`src/rtl/mips_regfile_rd.sv`:
```
// -----------------------------------------------------------------------------
// mips_regfile_rd
//
// MIPS general-purpose register file: 2**ADDR_WIDTH entries of DATA_WIDTH bits,
// one write port (driven from WB) and two registered read ports (rs/rt for the
// ID-stage operand latches). Read data appears one clock after the address and
// enable are sampled. Entry 0 is hard-wired to zero.
//
// Optional feature (compile-time macro REGFILE_BYPASS_EN):
//   defined   - write-through bypass: a read that hits the index being written
//               on the same edge returns the new write data.
//   undefined - read-before-write: such a read returns the old entry contents.
//   The storage update is identical in both builds.
//
// Ports:
//   clk     in   rising-edge clock
//   reset   in   asynchronous, active-high reset (clears storage and outputs)
//   we      in   write enable
//   waddr   in   write register index
//   wdata   in   write data
//   re1     in   read enable, port 1 (rs)
//   raddr1  in   read index, port 1
//   rdata1  out  registered read data, port 1 (holds while re1=0)
//   re2     in   read enable, port 2 (rt)
//   raddr2  in   read index, port 2
//   rdata2  out  registered read data, port 2 (holds while re2=0)
// -----------------------------------------------------------------------------
module mips_regfile_rd #(
    parameter int DATA_WIDTH = 32,
    parameter int ADDR_WIDTH = 5
) (
    input  logic                  clk,
    input  logic                  reset,
    input  logic                  we,
    input  logic [ADDR_WIDTH-1:0] waddr,
    input  logic [DATA_WIDTH-1:0] wdata,
    input  logic                  re1,
    input  logic [ADDR_WIDTH-1:0] raddr1,
    output logic [DATA_WIDTH-1:0] rdata1,
    input  logic                  re2,
    input  logic [ADDR_WIDTH-1:0] raddr2,
    output logic [DATA_WIDTH-1:0] rdata2
);

    localparam int DEPTH = 2 ** ADDR_WIDTH;

    logic [DATA_WIDTH-1:0] regs [DEPTH];

    // A write to r0 is discarded, so it never counts as a write at all.
    logic wr_en;
    assign wr_en = we && (waddr != '0);

    // Storage. Every entry is defined from reset so no X can ever reach the
    // datapath, and entry 0 is never written so it stays zero forever.
    // NOTE: this array is reset on purpose, which forces it into flip-flops
    // rather than a RAM macro; only reset a memory when X-free state is a
    // functional requirement, as it is here.
    always_ff @(posedge clk or posedge reset) begin
        if (reset) begin
            for (int i = 0; i < DEPTH; i++) begin
                // NOTE: sequential state uses non-blocking assignment so every
                // flop samples pre-edge values regardless of statement order.
                regs[i] <= '0;
            end
        end else if (wr_en) begin
            regs[waddr] <= wdata;
        end
    end

    // Value each port would capture on this edge.
    logic [DATA_WIDTH-1:0] rd1_next;
    logic [DATA_WIDTH-1:0] rd2_next;

    always_comb begin
        // NOTE: every always_comb output gets a default first so that no path
        // leaves it unassigned, which would otherwise infer a latch.
        rd1_next = regs[raddr1];
        rd2_next = regs[raddr2];
`ifdef REGFILE_BYPASS_EN
        // Write-through: a same-edge hit on the write index sees the new data.
        // wr_en already excludes r0, so r0 reads are never bypassed.
        if (wr_en && (raddr1 == waddr)) rd1_next = wdata;
        if (wr_en && (raddr2 == waddr)) rd2_next = wdata;
`endif
        // r0 reads as zero by construction; forced here as well so the
        // guarantee does not depend on the storage alone.
        if (raddr1 == '0) rd1_next = '0;
        if (raddr2 == '0) rd2_next = '0;
    end

    // Registered read ports: capture on enable, hold otherwise.
    always_ff @(posedge clk or posedge reset) begin
        if (reset) begin
            rdata1 <= '0;
            rdata2 <= '0;
        end else begin
            if (re1) rdata1 <= rd1_next;
            if (re2) rdata2 <= rd2_next;
        end
    end

endmodule

```
`config.mk`:
```
export PLATFORM = ihp-sg13g2
export DESIGN_NAME = mips_regfile_rd
export DESIGN_NICKNAME = d
export VERILOG_FILES = /design/src/rtl/mips_regfile_rd.sv
export SDC_FILE = /design/constraint.sdc
export NUM_CORES = 2
export LEC_CHECK = 0
export BUFFER_PORTS_ARGS = -buffer_cell sg13g2_buf_2
export CAP_MARGIN = 10
export CORE_AREA = 18 18 478 481
export CTS_CLUSTER_SIZE = 7
export DETAILED_ROUTE_END_ITERATION = 8
export DIE_AREA = 0 0 496 499
export GPL_TIMING_DRIVEN = 0
export PLACE_DENSITY = 0.68
export SYNTH_ARGS = -nofsm -noshare
export SYNTH_HDL_FRONTEND = slang
export SYNTH_SLANG_ARGS = --single-unit
```
`constraint.sdc`:
```
create_clock -name clk -period 21.6 [get_ports clk]
set_clock_uncertainty 0.15 [all_clocks]
set_input_delay 1.08 -clock clk [delete_from_list [all_inputs] [get_ports clk]]
set_output_delay 1.08 -clock clk [all_outputs]
set_load 0.01 [all_outputs]
```
==> flow_summary.toml <==
[final_layout]
instances_no_fill = 4958
layout_commonest_cell = "mux2_1"
layout-drive-gt1-share_pct = 13.1
final-seq-area_sq_mm = 0.0517
multi_input_area_sq_mm = 0.0456
fin_area_sq_mm = 0.119
finalNetCount = 4997
final_cell_mix = "1154 x mux2_1, 1056 x dfrbpq_1, 725 x buf_1"
area_growth_pct = 13.6
fillers = 10157

[clocking]
root_buffer = "buf_16"
clk_pin_slew_ps = 20
cts_num_sinks = 1056
cts.path.max_buffers = 4
cts_tree = "built"
cts_buffers = 200
cts_max_level = 5
cts_resized = 0
hold_buffers = 0
cts_setup_buffers = 0
clock_latency_ps = 430

[worst_setup_path]
path_buf_inv = 10
critPathRequiredTime_ps = 21740
cp_common_cell = "buf_1"
worstPathArrival_ps = 5340
cp_top_family = "buffers and inverters"
critPathMaxFanout = 8
r2r_slack_ps = 19890
worstSetupStartpointType = "primary input"
end_kind = "flop"
crit_type = "in -> reg"
critPathMaxStageDelay_ps = 670
worstPathCellList = "buf_8, buf_1, buf_8, buf_1, buf_8, buf_1, buf_8, buf_1, buf_4, buf_1, mux4_1, o21ai_1, o21ai_1"
crit_slowest_cell = "buf_1"

[timing]
hold_viol = 0
min_period_ps = 5200
post-route-period-util_pct = 24.1
finalMaxSlewViolations = 0
tightestPinTransition_ps = 1260
tns_ps = 0
maxSlewHeadroom_pct = 49.6
worst_slack_ps = 16400
setup_viol_count_final = 0
drv_fanout = 2
fmax_mhz = 192
grt_setup_unrepaired = "no"

[outcome]
failed_checks = "max-fanout violations"
status = "finished with violations"

[die]
taps = 0
ioPinCount = 116
rows = 122
die_y_um = 499
fp.dieW_um = 496
die_area_sq_mm = 0.248
start_util_pct = 49.6
core_sq_mm = 0.212

[global_route]
groute.usage.overall_pct = 21.0
overflow = 0
grt_pass1_vias = 43210
antenna_found_initial = 19
grt_first_pass_wirelength_um = 525000
grt_max_degree = 17

[logic_synthesis]
seq_area_frac_synth_pct = 49.2
synthCells = 4097
syn_area_sq_mm = 0.105
ys_warn_count = 1
syn_avg_cell_area_sq_um = 25.7
synth_fp_nets = 4149
synth_cell_types = 34
synth-seq-cells = 1056

[detailed_routing]
viasPerCell = 9.37
dr_total_vias = 46473
drt-initial-drc-count = 6273
wl_per_cell_um = 83.8
drc_errors = 0
dr.pass1.iters = 6
wirelength_um = 415000
antenna_left = 0

[place]
io_buffers = 70
dp_hpwl_um = 325000
placedInstanceArea_sq_mm = 0.110
pre_cts_ws_ps = 16230
globalplace.congestion = 0.603
dp_cells = 4743

[power_and_ir_drop]
powerDensity_mw_per_mm2 = 52.8
p_leak_nw = 6830
vdd_drop_max_mv = 0.925

[worst_hold_path]
hp-class = "reg -> reg"

[job]
cap_violations = 0
==> power breakdown <==
group / switching [mW] / internal, mW / total (mW)
Combinational: 0.399 / 0.470 / 0.871
Clock: 0.684 / 1.41 / 2.10
Sequential: 0.202 / 3.14 / 3.34
Total: 1.29 / 5.01 / 6.31
==> routing by layer <==
layer   up-vias  global-route usage (%)  wire (um)
Metal4      567                    9.17      71500
Metal1    18405                       -          -
Metal2    23054                    41.5     154000
Metal5        -                    1.67      12100
Metal3     4447                    33.2     178000
==> state kept, by name (all words and copies together), names as in the netlist <==
register / count
rdata2: 32
regs: 992
rdata1: 32
==> area by class of cell <==
type	instances	area share (%)
sequential	1056	43.3
multi-input combinational	2503	38.2
clock buffer	209	7.93
buffer	507	6.39
timing repair buffer	646	4.03
inverter	31	0.152
antenna	5	0.0228
clock inverter	1	0.00456
==> Yosys cell counts, drive strengths merged <==
library cell | instances | area share, %
mux2 | 1154 | 20
dfrbpq | 1056 | 49
buf | 507 | 7.3
mux4 | 410 | 15
o21ai | 147 | 1.3
nand2b | 112 | 0.98
a221oi | 97 | 1.3
nand2 | 97 | 0.68
a21oi | 88 | 0.76
nor2 | 81 | 0.56
a22oi | 64 | 0.66
nor2b | 61 | 0.53
nor3 | 48 | 0.42
or2 | 32 | 0.28
inv | 31 | 0.17
nor4 | 28 | 0.31
and2 | 26 | 0.22
a21o | 25 | 0.30
nand3 | 21 | 0.18
nand4 | 8 | 0.083
nand3b | 2 | 0.024
or3 | 1 | 0.012
or4 | 1 | 0.014
==> cells by family after synthesis <==
group | after synthesis | share of synthesized area (%)
mux | 1564 | 34.8
flops | 1056 | 49.2
buf+inv | 538 | 7.43
simple gates | 518 | 4.29
compound gates | 421 | 4.33
==> path summary, 6_finish.rpt <==
kind                             from    endpoint  depth (start not counted)
min reg2reg                rdata2[22]  rdata2[22]                          2
min in group asynchronous       reset   regs[873]                          5
max                         raddr2[2]  rdata2[11]                         13
min                        rdata2[22]  rdata2[22]                          2
max reg2reg                 regs[652]  rdata1[12]                          6
max in group asynchronous       reset   regs[536]                          8
==> worst reg2reg max path, stage by stage (launching register included) <==
cell and delay, ps:
dfrbpq_1 200, mux4_1 210, nor2b_1 60, nor3_1 110, nor3_1 70, nor4_1 610
a21o_1 190
==> stage by stage <==
stage	hold WS [ps]	total power [mW]	util [%]
3_5_place_dp	134	4.17	51.9
4_1_cts	139	6.22	56.4
3_3_place_gp	132	4.38	49.9
6_report	136	6.31	56.4
2_1_floorplan	142	4.04	-
5_1_grt	147	6.39	56.4
Power figures use the tool's default switching activity.
